## src/rtl/life_engine.sv

```systemverilog
// Double-buffered Game of Life engine: evaluates one cell per clock into the back bank and
// swaps banks only while swap_sync is high, so the displayed bank is never half-updated.
module life_engine #(
  parameter int LOG_W = 3,
  parameter int LOG_H = 3,
  parameter int WRAP  = 1,
  parameter int GEN_W = 16,
  localparam int AW   = LOG_W + LOG_H
) (
  input  logic             clk,
  input  logic             reset,
  input  logic             cmd_valid,
  input  logic [1:0]       cmd_op,
  output logic             cmd_ready,
  input  logic             wr_en,
  input  logic [AW-1:0]    wr_addr,
  input  logic             wr_data,
  input  logic             rnd_bit,
  input  logic             swap_sync,
  input  logic [AW-1:0]    rd_addr,
  output logic             rd_data,
  output logic             busy,
  output logic             done,
  output logic [GEN_W-1:0] generation,
  output logic [AW:0]      alive_count,
  output logic             stable
);

  localparam int N  = 1 << AW;
  localparam int W  = 1 << LOG_W;
  localparam int H  = 1 << LOG_H;
  localparam int CW = AW + 1;

  typedef enum logic [2:0] {
    S_IDLE,
    S_COMPUTE,
    S_WAIT_SYNC,
    S_SWAP,
    S_RAND
  } state_t;

  state_t           state_q;
  logic [N-1:0]     bank_q [2];
  logic             sel_q;
  logic [AW-1:0]    idx_q;
  logic [AW:0]      pop_q;
  logic             diff_q;
  logic             done_q;
  logic [GEN_W-1:0] gen_q;
  logic [AW:0]      alive_q;
  logic             stable_q;

  logic [N-1:0]     disp_s;
  logic [LOG_W-1:0] x_s;
  logic [LOG_H-1:0] y_s;
  logic [3:0]       nbr_cnt_s;
  logic             cur_s;
  logic             cell_d;

  assign disp_s = bank_q[sel_q];
  assign x_s    = idx_q[LOG_W-1:0];
  assign y_s    = idx_q[AW-1:LOG_W];
  assign cur_s  = disp_s[idx_q];

  // Neighbour count of the current cell; negative or overflowing coordinates wrap via truncation.
  always_comb begin
    int  xi;
    int  yi;
    logic inr;
    nbr_cnt_s = 4'd0;
    xi        = 0;
    yi        = 0;
    inr       = 1'b0;
    for (int dy = -1; dy <= 1; dy++) begin
      for (int dx = -1; dx <= 1; dx++) begin
        xi  = int'(x_s) + dx;
        yi  = int'(y_s) + dy;
        inr = (xi >= 0) && (xi < W) && (yi >= 0) && (yi < H);
        if (!((dx == 0) && (dy == 0)) && ((WRAP != 0) || inr)) begin
          nbr_cnt_s = nbr_cnt_s + 4'(disp_s[{yi[LOG_H-1:0], xi[LOG_W-1:0]}]);
        end else begin
          nbr_cnt_s = nbr_cnt_s;
        end
      end
    end
    cell_d = (nbr_cnt_s == 4'd3) | (cur_s & (nbr_cnt_s == 4'd2));
  end

  // Engine FSM, both banks and all status outputs.
  always_ff @(posedge clk or posedge reset) begin
    if (reset) begin
      state_q   <= S_IDLE;
      bank_q[0] <= '0;
      bank_q[1] <= '0;
      sel_q     <= 1'b0;
      idx_q     <= '0;
      pop_q     <= '0;
      diff_q    <= 1'b0;
      done_q    <= 1'b0;
      gen_q     <= '0;
      alive_q   <= '0;
      stable_q  <= 1'b0;
    end else begin
      done_q <= 1'b0;
      case (state_q)
        S_IDLE: begin
          if (wr_en) bank_q[sel_q][wr_addr] <= wr_data;
          if (cmd_valid) begin
            idx_q  <= '0;
            pop_q  <= '0;
            diff_q <= 1'b0;
            case (cmd_op)
              2'b00: state_q <= S_COMPUTE;
              2'b01: state_q <= S_RAND;
              2'b10: begin
                // Overrides a same-edge cell edit, which is the intended outcome of CLEAR.
                bank_q[sel_q] <= '0;
                gen_q         <= '0;
                alive_q       <= '0;
                stable_q      <= 1'b0;
                done_q        <= 1'b1;
              end
              default: done_q <= 1'b1;
            endcase
          end
        end
        S_COMPUTE: begin
          bank_q[~sel_q][idx_q] <= cell_d;
          pop_q                 <= pop_q + CW'(cell_d);
          diff_q                <= diff_q | (cell_d ^ cur_s);
          idx_q                 <= idx_q + AW'(1);
          if (&idx_q) state_q <= swap_sync ? S_SWAP : S_WAIT_SYNC;
        end
        S_WAIT_SYNC: begin
          if (swap_sync) state_q <= S_SWAP;
        end
        S_SWAP: begin
          sel_q    <= ~sel_q;
          gen_q    <= gen_q + GEN_W'(1);
          alive_q  <= pop_q;
          stable_q <= ~diff_q;
          done_q   <= 1'b1;
          state_q  <= S_IDLE;
        end
        S_RAND: begin
          bank_q[sel_q][idx_q] <= rnd_bit;
          idx_q                <= idx_q + AW'(1);
          if (&idx_q) begin
            gen_q    <= '0;
            alive_q  <= '0;
            stable_q <= 1'b0;
            done_q   <= 1'b1;
            state_q  <= S_IDLE;
          end
        end
        default: state_q <= S_IDLE;
      endcase
    end
  end

  assign cmd_ready   = (state_q == S_IDLE);
  assign busy        = ~cmd_ready;
  assign rd_data     = disp_s[rd_addr];
  assign done        = done_q;
  assign generation  = gen_q;
  assign alive_count = alive_q;
  assign stable      = stable_q;

endmodule
```

## config.mk

```make
export PLATFORM = ihp-sg13g2
export DESIGN_NAME = life_engine
export DESIGN_NICKNAME = d
export VERILOG_FILES = /design/src/rtl/life_engine.sv
export SDC_FILE = /design/constraint.sdc
export NUM_CORES = 1
export LEC_CHECK = 0
export BUFFER_PORTS_ARGS = -buffer_cell sg13g2_buf_4
export CAP_MARGIN = 25
export CORE_MARGIN = 18
export CORE_UTILIZATION = 46
export DETAILED_ROUTE_END_ITERATION = 16
export PLACE_DENSITY_LB_ADDON = 0.15
export RECOVER_POWER = 25
export SETUP_SLACK_MARGIN = 0.5
export SLEW_MARGIN = 20
export SYNTH_ARGS = -nofsm -noshare
export SYNTH_HDL_FRONTEND = slang
export SYNTH_SLANG_ARGS = --single-unit
```

## constraint.sdc

```tcl
create_clock -name clk -period 6.2 [get_ports clk]
set_clock_uncertainty 0.05 [all_clocks]
set_input_delay 1.24 -clock clk [delete_from_list [all_inputs] [get_ports clk]]
set_output_delay 1.24 -clock clk [all_outputs]
set_load 0.01 [all_outputs]
```

# [Word level (Yosys, flattened, before mapping)]
# Index checks and enable logic that the tools add are counted.
[totals] reg_bits=171 in_bits=21 out_inout_bits=28 wordCells=156
[classes] addsub=14 magnitude_cmp=17 n_eq_ne=14 muxes=72 bitwise_logic=11 n_reduce_logical=17
[op_table] op="$mux W128" n=4
[op_table] op="$mux W64" n=7
[op_table] op="$bwmux W128" n=3
[op_table] op="$pmux W128 S3" n=1
[op_table] op="$demux W64 S1" n=4
[op_table] op="$and A128 B128 Y128" n=1
[op_table] op="$not A128 Y128" n=1
[op_table] op="$lt A6 B7 Y1 const B" n=11
[op_table] op="$bmux W1 S6" n=10
[op_table] op="$mux W16" n=3
[op_table] op="$pmux W16 S3" n=1
[op_table] op="$mux W7" n=4
[op_table] op="$pmux W7 S3" n=1
[op_table] op="$mux W1" n=20
[op_table] op="$add A16 B1 Y16 const B" n=1
[op_table] op="$add A4 B1 Y4" n=4
[op_table] op="$pmux W7 S2" n=1
[op_table] op="$add A3 B1 Y3 const B" n=4
[op_table] op="$demux W1 S6" n=2
[op_table] op="$ge A6 B1 Y1 const B" n=2
[op_table] op="$mux W3" n=4
[op_table] op="$pmux W3 S4" n=1
[op_table] op="$pmux W6 S2" n=1
[op_table] op="$eq A4 B2 Y1 const B" n=2
[op_table] op="other kinds (34)" n=52

# [Depth between registers and ports, before layout]
# Gate-level depths: netlist (run 1).
[depth] word_depth=19 ltp_mapped=25 mapped_depth_nobuf=15

# [Worst setup path before layout (run 1)]
# OpenSTA, ideal clock, no wires.
[synth_path] path_kind="input to output" from="input rd_addr[2]" to="output rd_data" arrival_ps=2506 required_ps=4910 setup_slack_ps=2404 path_stages=6 n_path_buf=2 path_cell_list="buf_1 buf_1 mux4_1 mux4_1 mux4_1 mux2_1"
[synth_via] elab_chain_len=2
[synth_lines] element="start, declared" line_no="20" rtl="input logic [AW-1:0] rd_addr,"
[synth_lines] element="$bmux W1 S6" line_no="163" rtl="assign rd_data = disp_s[rd_addr];"
[synth_lines] element="$mux W1 (not written as such)" line_no="163"
[synth_lines] element="end, declared" line_no="21" rtl="output logic rd_data,"
# Every way passes these cells. The select of a mux whose other input is x is not followed.

# [Worst setup path in the final report (run 1)]
[layout_path] from="register idx_q[0]" to="register bank_q[81] (netlist name)"
[layout_via] elab_chain_len=15 elab_cells_between_ends=43 classes_between="add/sub (9); order compare (2); eq/ne (2); mux (27); bitwise (2); reduce/logical (1)"
[layout_lines] element="start, declared" line_no="45" rtl="logic [AW-1:0] idx_q;"
[layout_lines] element="start signal, assigned" line_no="131" rtl="idx_q <= idx_q + AW'(1);"
[layout_lines] element="start signal, assigned" line_no="147" rtl="idx_q <= idx_q + AW'(1);"
[layout_lines] element="$add A3 B1 Y3" line_no="76" rtl="xi = int'(x_s) + dx;"
[layout_lines] element="$bmux W1 S6" line_no="80" rtl="nbr_cnt_s = nbr_cnt_s + 4'(disp_s[{yi[LOG_H-1:0], xi[LOG_W-1:0]}]);"
[layout_lines] element="$mux W1 (not written as such)" line_no="80"
[layout_lines] element="$add A1 B1 Y2" line_no="80"
[layout_lines] element="$add A2 B1 Y3" line_no="80"
[layout_lines] element="$add A3 B1 Y4" line_no="80"
[layout_lines] element="$add A4 B1 Y4 (4 in series)" line_no="80"
[layout_lines] element="$eq A4 B2 Y1" line_no="86" rtl="cell_d = (nbr_cnt_s == 4'd3) | (cur_s & (nbr_cnt_s == 4'd2));"
[layout_lines] element="$and A1 B1 Y1" line_no="86"
[layout_lines] element="$or A1 B1 Y1" line_no="86"
[layout_lines] element="$bwmux W128" line_no="128" rtl="bank_q[~sel_q][idx_q] <= cell_d;"
[layout_lines] element="$pmux W128 S3 *" line_no="105" rtl="case (state_q)"
[layout_lines] element="end signal, assigned by index" line_no="107" rtl="if (wr_en) bank_q[sel_q][wr_addr] <= wr_data;"
[layout_lines] element="end signal, assigned by index" line_no="128"
[layout_lines] element="end signal, assigned by index" line_no="146" rtl="bank_q[sel_q][idx_q] <= rnd_bit;"
[layout_lines] element="end, declared" line_no="43" rtl="logic [N-1:0] bank_q [2];"
# Mark *: on every way between the ends. The rest lies on a longest branch, timed or not. The select of a mux whose other input is x is not followed.
# A chain may end at the register's enable or synchronous reset.

==> results of run 1 <==
## metal layers
| layer | track usage | share of wire | vias up | routed length (um) |
|---|---|---|---|---|
| Metal2 | 0.329 | 0.44 | 10060 | 48200 |
| Metal5 | 0.00198 | 0.0098 | - | 1060 |
| Metal3 | 0.230 | 0.45 | 1375 | 48900 |
| Metal1 | - | - | 9403 | - |
| Metal4 | 0.0111 | 0.098 | 95 | 10700 |
## cells by family (layout without fill, tap and decap cells)
| family | Yosys count | after routing | synth area share |
|---|---|---|---|
| buffers and inverters | 474 | 450 | 0.111 |
| flip-flops | 171 | 171 | 0.236 |
| XOR/XNOR | 22 | 22 | 0.00900 |
| AO/OA/AOI/OAI | 868 | 868 | 0.263 |
| multiplexers | 323 | 323 | 0.215 |
| AND/OR/NAND/NOR | 697 | 697 | 0.166 |
## area by class of cell
class / count / area (um^2)
Inverter: 30 / 163
Clock inverter: 11 / 59.9
Fill cell: 4571 / 39600
Sequential cell: 171 / 8380
Timing Repair Buffer: 360 / 2960
Clock buffer: 49 / 2220
Multi-Input combinational cell: 1910 / 23200
## registers in the layout, summed over array words and instances, names as in the netlist
| signal | count |
|---|---|
| state_q | 3 |
| bank_q | 128 |
| generation | 16 |
| alive_count | 7 |
| diff_q | 1 |
| sel_q | 1 |
| done | 1 |
| idx_q | 6 |
| stable | 1 |
| pop_q | 7 |
## cells in the final DEF (no fill, tap or decap), types with 9 or more instances in the layout
master         synthesis  layout
nand4_1               28      28
mux2_1               234     234
nand3_1               82      82
a21oi_1              389     389
inv_1                 30      41
a22oi_1               19      19
and2_1                46      46
o21ai_1              150     150
a221oi_1             162     162
xor2_1                 9       9
dfrbpq_1             171     171
buf_4                 28      24
nand3b_1              14      14
nor2_1               223     223
nand2b_1              73      73
a21o_1               146     146
nor4_1                12      12
nor3_1                33      33
nor2b_1               12      12
nand2_1              146     146
xnor2_1               13      13
buf_16                 1      49
buf_1                371     311
mux4_1                89      89
dlygate4sd2_1          0      23
## worst paths after layout
| path | startpoint | endpoint | slack [ns] | depth (start not counted) |
|---|---|---|---|---|
| worst max-delay path | idx_q[0]$_DFFE_PP0P_ | bank_q[81]$_DFFE_PP0P_ | 1.48 | 22 |
| worst min-delay path | alive_count[1]$_DFFE_PP0P_ | alive_count[1]$_DFFE_PP0P_ | 0.23 | 2 |
| worst max register to register | idx_q[0]$_DFFE_PP0P_ | bank_q[81]$_DFFE_PP0P_ | 1.48 | 22 |
| worst min register to register | alive_count[1]$_DFFE_PP0P_ | alive_count[1]$_DFFE_PP0P_ | 0.23 | 2 |
| max in group asynchronous | reset | bank_q[23]$_DFFE_PP0P_ | 3.49 | 7 |
| min in group asynchronous | reset | pop_q[6]$_DFFE_PP0P_ | 1.42 | 2 |
## per-stage QoR
step / hold slack (ns) / std cells / power, mW / setup WS [ns] / utilization
after global placement: 0.231 / 2471 / 8.52 / 1.77 / 0.453
after CTS: 0.233 / 2531 / 10.3 / 1.58 / 0.483
after floorplan: 0.209 / 2555 / 7.53 / 1.80 / -
after global routing: 0.252 / 2531 / 11.0 / 1.15 / 0.483
after detailed placement: 0.231 / 2471 / 8.62 / 1.60 / 0.453
final: 0.230 / 2531 / 10.4 / 1.48 / 0.483
## worst reg2reg max path, stage by stage (launching register included)
cell and delay (ns):
dfrbpq_1 0.19, buf_1 0.17, buf_1 0.29, buf_1 0.24, buf_1 0.27, mux4_1 0.31
nand3_1 0.07, nand3_1 0.14, mux4_1 0.22, a22oi_1 0.31, xnor2_1 0.18, xnor2_1 0.20
xor2_1 0.25, xnor2_1 0.15, a221oi_1 0.11, or3_1 0.21, nor2_2 0.19, buf_2 0.21
buf_1 0.20, buf_1 0.20, buf_1 0.22, o21ai_1 0.11, a21oi_1 0.09
## power groups by stage
stage	Sequential [mW]	Clock, mW	Combinational (mW)
2_1_floorplan	2.16	0	5.37
3_3_place_gp	2.50	0	6.03
3_5_place_dp	2.50	0	6.12
4_1_cts	2.49	1.64	6.15
5_1_grt	2.54	1.69	6.81
6_report	2.50	1.63	6.30
==> results.cfg, run 1 <==
[synthesis]
yosysWarnings = 1
ys_ff_latch = 171
yosys-top-cells-count = 389 x a21oi_1, 371 x buf_1, 234 x mux2_1
synth_most_common_cell = a21oi_1
syn_area_per_cell_um2 = 13.9
synth_area_leader_cell = dfrbpq_1
yosysSeqAreaShare = 0.236
synth_area_leaders = dfrbpq_1 24%, mux2_1 12%, a21oi_1 9.9%, mux4_1 9.6%, buf_1 7.6%
synth_area_um2 = 35500
synth_cell_types = 35
ys.flop_type = dfrbpq_1
synth_fp_nets = 2576
synth_top_area_share = 0.236
synthCells = 2555

[critical_path]
path_class = flop to flop
required_ns = 6.32
crit_slowest_cell = mux4_1
path_delay_family = buffers and inverters
crit_chain = buf_1, buf_1, buf_1, buf_1, mux4_1, nand3_1, nand3_1, mux4_1, a22oi_1, xnor2_1, xnor2_1, xor2_1, xnor2_1, a221oi_1, or3_1, nor2_2, buf_2, buf_1, buf_1, buf_1, o21ai_1, a21oi_1
crit_buf_inv = 8
max_stage_delay_ns = 0.31
critPathArrivalTime_ns = 4.84
crit_top_cell = buf_1
startpoint_type = flop
worstPathMaxFanout = 8
crit_path_end_kind = flop

[floorplanning]
ios = 49
n_tap_cell = 0
die_h_um = 314
core_um2 = 76600
rows = 73
dieArea_um2 = 98400
initial_core_util = 0.463
die_w_um = 314

[grt]
grt_pass1_wl_mm = 157
gr-total-overflow = 0
antenna_found_initial = 0
grt_max_degree = 17
grt_pass1_vias = 19568
grt_util_all_layers = 0.140

[status]
failed_checks = fanout limit
status = finished, violations left

[job]
maxCapViolCount = 0

[timing]
max_slew_margin = 0.603
fin_tns_setup_ns = 0
rsz0062_at_grt = no
fanout_violations = 1
setup_viol = 0
fmax_mhz = 212
report.final.slew_viol_count = 0
tightest_slew_ns = 0.995
fin_crit_sh = 0.761
finalHoldViolCount = 0
post-route-min-period_ns = 4.72

[power]
p_comb_frac = 0.604
irDropWorstVdd_mv = 16.3
p_sw_mw = 4.96
p_clk_frac = 0.156
swShare = 0.476
leakagePower_nw = 2660
powerDensity_nw_per_um2 = 282
pwr-share-seq = 0.240
p_int_mw = 5.47

[detailed_routing]
drt_wl_total_mm = 109
drt_iter0_drc = 2221
ant_nets = 0
drc = 0
wl_per_cell_um = 43.0
viasPerCell = 8.27
first_pass_iters = 5
vias = 20933

[clock_tree]
clock_path_buffers = 3
cts_root_buf = buf_16
cts_max_level = 5
clk_latency_ns = 0.31
ctsResizeCount = 0
cts_sinks = 171
ctsHoldBuffers = 0
cts_tree = built
numCtsBuffers = 49
post-cts-setup-buffers = 0
clk_pin_slew_ns = 0.03

[final_layout]
drive_gt1_frac = 0.0316
synthToLayoutAreaGrowth_pct = 4.17
final_nets = 2543
finalInstanceArea_um2 = 36900
diodes = 0

[worst_hold_path]
holdCritPathClass = flop to flop

[place]
port_buffers = 48
gpl.final_weighted_congestion = 0.598
place.detailed.hpwl_mm = 84.2
place_area_um2 = 34700
(Power assumes the default switching activity.)
==> inputs of run 2 (changes only) <==
- clock period: 6.2 -> 4 ns (I/O delays scaled with it)
==> run 2 against run 1 <==
  * The run still ends with fanout limit unresolved
  * Clock-buffer cell count stayed put
  * Critical path depth up 1
  * Register-to-register slack lost 0.91 ns
  * Core utilization increased by 1.9 points
  * Via count rose by 2.7%
  * First-iteration DRC count is 12% lower
  * Worst hold slack better by 0.0082 ns
  * Wire length is 3.0% higher
  * Critical path type unchanged
  * Highest routed layer unchanged
==> results.cfg, run 2 (synthesized netlist as in run 1, its figures left out) <==
[timing]
rsz0062_at_grt = yes
setup_viol = 0
fin_tns_setup_ns = 0
fanout_violations = 1
fmax_mhz = 291
tightest_slew_ns = 0.968
report.final.slew_viol_count = 0
finalHoldViolCount = 0
max_slew_margin = 0.614
fin_crit_sh = 0.858
post-route-min-period_ns = 3.43

[critical_path]
crit_path_end_kind = flop
worst-r2r-setup-slack_ns = 0.57
startpoint_type = flop
crit_chain = buf_2, buf_2, buf_1, nand3b_1, buf_2, nand2b_1, nand4_1, buf_2, buf_1, nor3_1, or2_1, a221oi_1, a21oi_2, a221oi_1, mux2_1, o21ai_1, a21o_1, and4_2, or2_2, buf_4, buf_1, a21o_1, a21oi_1
timing.rr.end = bank_q[51]$_DFFE_PP0P_
critPathArrivalTime_ns = 3.57
crit_top_cell = buf_2
critPathLaunch = idx_q[0]$_DFFE_PP0P_
rr_worst_depth = 23
max_stage_delay_ns = 0.22
worstPathMaxFanout = 8
required_ns = 4.14
path_class = flop to flop
crit_end = bank_q[51]$_DFFE_PP0P_
crit_slowest_cell = a221oi_1
reg2reg_from = idx_q[0]$_DFFE_PP0P_

[status]
failed_checks = fanout limit
status = finished, violations left

[clock_tree]
numCtsBuffers = 49
cts_root_buf = buf_16
clk_latency_ns = 0.33
cts_sinks = 171
ctsHoldBuffers = 0
clk_pin_slew_ns = 0.02
cts_max_level = 5
cts_tree = built
clock_path_buffers = 3

[final_layout]
diodes = 0
largest_reg_flops = 128
drive_gt1_frac = 0.0829
final_nets = 2641
final_common_cell = a21oi_1
regMostFlops = bank_q
synthToLayoutAreaGrowth_pct = 8.29
final_cell_mix = 386 x a21oi_1, 314 x buf_1, 233 x mux2_1, 221 x nor2_1, 169 x dfrbpq_1

[grt]
grt_pass1_wl_mm = 161
grt_max_degree = 17
gr-total-overflow = 0
grt_util_all_layers = 0.144
grt_pass1_vias = 20190
antenna_found_initial = 0

[worst_hold_path]
holdCritPathClass = flop to flop
whs_path_depth = 2

[floorplanning]
die_h_um = 314
rows = 73
ios = 49
dieArea_um2 = 98400
die_w_um = 314
n_tap_cell = 0
initial_core_util = 0.463
core_um2 = 76600

[place]
place.detailed.hpwl_mm = 85.6
gpl.final_weighted_congestion = 0.601
port_buffers = 48

[detailed_routing]
wl_per_cell_um = 42.6
ant_nets = 0
viasPerCell = 8.18
first_pass_iters = 5
vias = 21496
drt_iter0_drc = 1960
drt_wl_total_mm = 112
drc = 0

[job]
maxCapViolCount = 0
==> run 2: how the worst min path moves through the flow <==
stage	startpoint	endpoint
3_5_place_dp	diff_q$_DFFE_PP0P_	stable$_DFFE_PP0P_
3_3_place_gp	diff_q$_DFFE_PP0P_	stable$_DFFE_PP0P_
6_report	alive_count[0]$_DFFE_PP0P_	alive_count[0]$_DFFE_PP0P_
2_1_floorplan	diff_q$_DFFE_PP0P_	stable$_DFFE_PP0P_
5_1_grt	alive_count[2]$_DFFE_PP0P_	alive_count[2]$_DFFE_PP0P_
4_1_cts	alive_count[0]$_DFFE_PP0P_	alive_count[0]$_DFFE_PP0P_
==> run 2: metrics by stage <==
step | setup WS [ns] | area (um^2) | util | std cells | hold WS, ns
after detailed placement | 0.183 | 35100 | 0.459 | 2512 | 0.223
after floorplan | 1.08 | 35500 | - | 2555 | 0.209
final | 0.567 | 38400 | 0.502 | 2629 | 0.239
after global placement | 0.289 | 35100 | 0.459 | 2512 | 0.224
after CTS | 0.517 | 37600 | 0.492 | 2590 | 0.241
after global routing | 0.463 | 38400 | 0.502 | 2629 | 0.256
==> run 2: area by class of cell <==
type                            instances  area (um^2)
Inverter                               30          165
Fill cell                            4453        38100
Clock inverter                         11         59.9
Sequential cell                       171         8380
Clock buffer                           49         2220
Multi-Input combinational cell       1910        23200
Timing Repair Buffer                  458         4340
==> run 2: timing repair <==
| action | in CTS | in global routing |
|---|---|---|
| pin swaps | 13 | 31 |
| resized for setup | 31 | 91 |
| setup buffers | 18 | 39 |
| endpoints found under the setup margin | 131 | 127 |
==> run 2: routing by layer <==
| layer | global-route usage | wire (um) | vias to the layer above | share of wire |
|---|---|---|---|---|
| Metal2 | 0.334 | 49100 | 10301 | 0.44 |
| Metal3 | 0.237 | 50800 | 1488 | 0.45 |
| Metal5 | 0.00153 | 959 | - | 0.0086 |
| Metal4 | 0.0154 | 11200 | 96 | 0.10 |
| Metal1 | - | - | 9611 | - |
==> run 2: critical path: cells and delay by family, from the launching register on <==
kind                   cells  cell delay (ns)
flip-flops                 1             0.20
AO/OA/AOI/OAI              7             0.98
buffers and inverters      8             1.06
multiplexers               1             0.21
AND/OR/NAND/NOR            7             0.82
Power of run 2 is not shown: default switching activity piles up to over one toggle a cycle in this logic, so the estimate is an artifact.
==> inputs of run 3 (changes only) <==
- MAX_ROUTING_LAYER: unset -> Metal4
==> run 3 against run 2 <==
  * The run still ends with fanout limit unresolved
  * Global-route usage is 5.6 points higher
  * Flip-flop and latch count unchanged
  * Sequential share of layout area barely moved
  * Worst hold slack lost 0.00061 ns
  * Critical endpoint is now bank_q[55]$_DFFE_PP0P_
==> results.cfg, run 3 (synthesized netlist as in run 1, its figures left out) <==
[timing]
fanout_violations = 1
finalHoldViolCount = 0
post-route-min-period_ns = 3.37
tightest_slew_ns = 0.982
fmax_mhz = 297
fin_crit_sh = 0.843
rsz0062_at_grt = yes
max_slew_margin = 0.608
fin_tns_setup_ns = 0
report.final.slew_viol_count = 0
setup_viol = 0

[job]
maxCapViolCount = 0

[critical_path]
crit_end = bank_q[55]$_DFFE_PP0P_
reg2reg_from = idx_q[0]$_DFFE_PP0P_
max_stage_delay_ns = 0.31
path_class = flop to flop
crit_top_cell = xnor2_1
path_delay_family = buffers and inverters
rr_worst_depth = 20
worstPathMaxFanout = 8
worst-r2r-setup-slack_ns = 0.63
crit_buf_inv = 6
critPathArrivalTime_ns = 3.51
crit_path_end_kind = flop
startpoint_type = flop
crit_chain = buf_2, buf_4, buf_1, mux4_1, nand3_1, nand4_1, mux4_1, a22oi_1, xnor2_1, xnor2_1, xor2_1, xnor2_1, a221oi_1, or3_1, buf_2, or2_2, buf_8, buf_1, a21o_1, a21oi_1
critical_path_depth = 20
timing.rr.end = bank_q[55]$_DFFE_PP0P_
crit_slowest_cell = mux4_1
required_ns = 4.14
critPathLaunch = idx_q[0]$_DFFE_PP0P_

[detailed_routing]
drc = 0
drt_iter0_drc = 2052
vias = 21585
wl_metal2_mm = 49.5
wl_per_cell_um = 42.6
wl_metal3_mm = 52.0
drt_wl_total_mm = 112
viasPerCell = 8.21
ant_nets = 0
top_layer_used = Metal4
first_pass_iters = 5
metal4WireLength_mm = 10.5

[floorplanning]
die_h_um = 314
dieArea_um2 = 98400
n_tap_cell = 0
die_w_um = 314
ios = 49
core_um2 = 76600
rows = 73
initial_core_util = 0.463

[final_layout]
drive_gt1_frac = 0.0852
largest_reg_flops = 128
final_cell_mix = 386 x a21oi_1, 310 x buf_1, 233 x mux2_1, 221 x nor2_1, 168 x dfrbpq_1
final_nets = 2641
final_common_cell = a21oi_1
synthToLayoutAreaGrowth_pct = 8.36
regMostFlops = bank_q
diodes = 0
fill_cells = 4441

[clock_tree]
numCtsBuffers = 49
clock_path_buffers = 3
ctsHoldBuffers = 0
clk_pin_slew_ns = 0.02
clk_latency_ns = 0.32
cts_tree = built
cts_root_buf = buf_16
cts_max_level = 5
cts_sinks = 171

[grt]
grt_max_degree = 17
grt_pass1_vias = 20322
gr-total-overflow = 0
antenna_found_initial = 0
grt_util_all_layers = 0.200
grt_pass1_wl_mm = 163

[place]
place.detailed.hpwl_mm = 85.6
port_buffers = 48
gpl.final_weighted_congestion = 0.759

[status]
failed_checks = fanout limit
status = finished, violations left

[worst_hold_path]
holdCritPathClass = flop to flop
==> run 3: worst min-delay path by stage <==
stage                                  to                  startpoint  cells after the start
2_1_floorplan          stable$_DFFE_PP0P_          diff_q$_DFFE_PP0P_                      1
5_1_grt        alive_count[2]$_DFFE_PP0P_  alive_count[2]$_DFFE_PP0P_                      2
4_1_cts        alive_count[0]$_DFFE_PP0P_  alive_count[0]$_DFFE_PP0P_                      2
6_report       alive_count[0]$_DFFE_PP0P_  alive_count[0]$_DFFE_PP0P_                      2
3_3_place_gp           stable$_DFFE_PP0P_          diff_q$_DFFE_PP0P_                      1
3_5_place_dp           stable$_DFFE_PP0P_          diff_q$_DFFE_PP0P_                      1
==> run 3: worst min-delay path: stages, from the launching register on <==
cell	delay (ns)
dfrbpq_1	0.17
nand3_1	0.04
o21ai_1	0.04
==> run 3: layout make-up <==
| type | count | area (um^2) | area share |
|---|---|---|---|
| Clock inverter | 11 | 59.9 | 0.00156 |
| Clock buffer | 49 | 2220 | 0.0578 |
| Inverter | 30 | 165 | 0.00430 |
| Timing Repair Buffer | 458 | 4360 | 0.113 |
| Multi-Input combinational cell | 1910 | 23200 | 0.605 |
| Sequential cell | 171 | 8380 | 0.218 |
==> run 3: routing by layer <==
layer | up-vias | global-route usage
Metal2 | 10501 | 0.342
Metal3 | 1472 | 0.239
Metal4 | 0 | 0.00828
Metal1 | 9612 | -
Metal5 | - | -
==> run 3: stage by stage <==
step           hold WS (ns)  cells  cell area, um^2   util  worst slack (ns)
2_1_floorplan         0.209   2555            35500      -              1.08
3_3_place_gp          0.224   2512            35100  0.459             0.289
3_5_place_dp          0.223   2512            35100  0.459             0.183
4_1_cts               0.241   2590            37600  0.492             0.517
5_1_grt               0.256   2629            38400  0.502             0.464
6_report              0.238   2629            38400  0.502             0.628
==> run 3: timing repair <==
item | CTS | global route
resized for setup | 31 | 93
gates cloned | 0 | 0
pin swaps | 13 | 35
setup endpoints to repair | 131 | 127
setup buffers | 18 | 39
Power of run 3 is left out for the same reason.
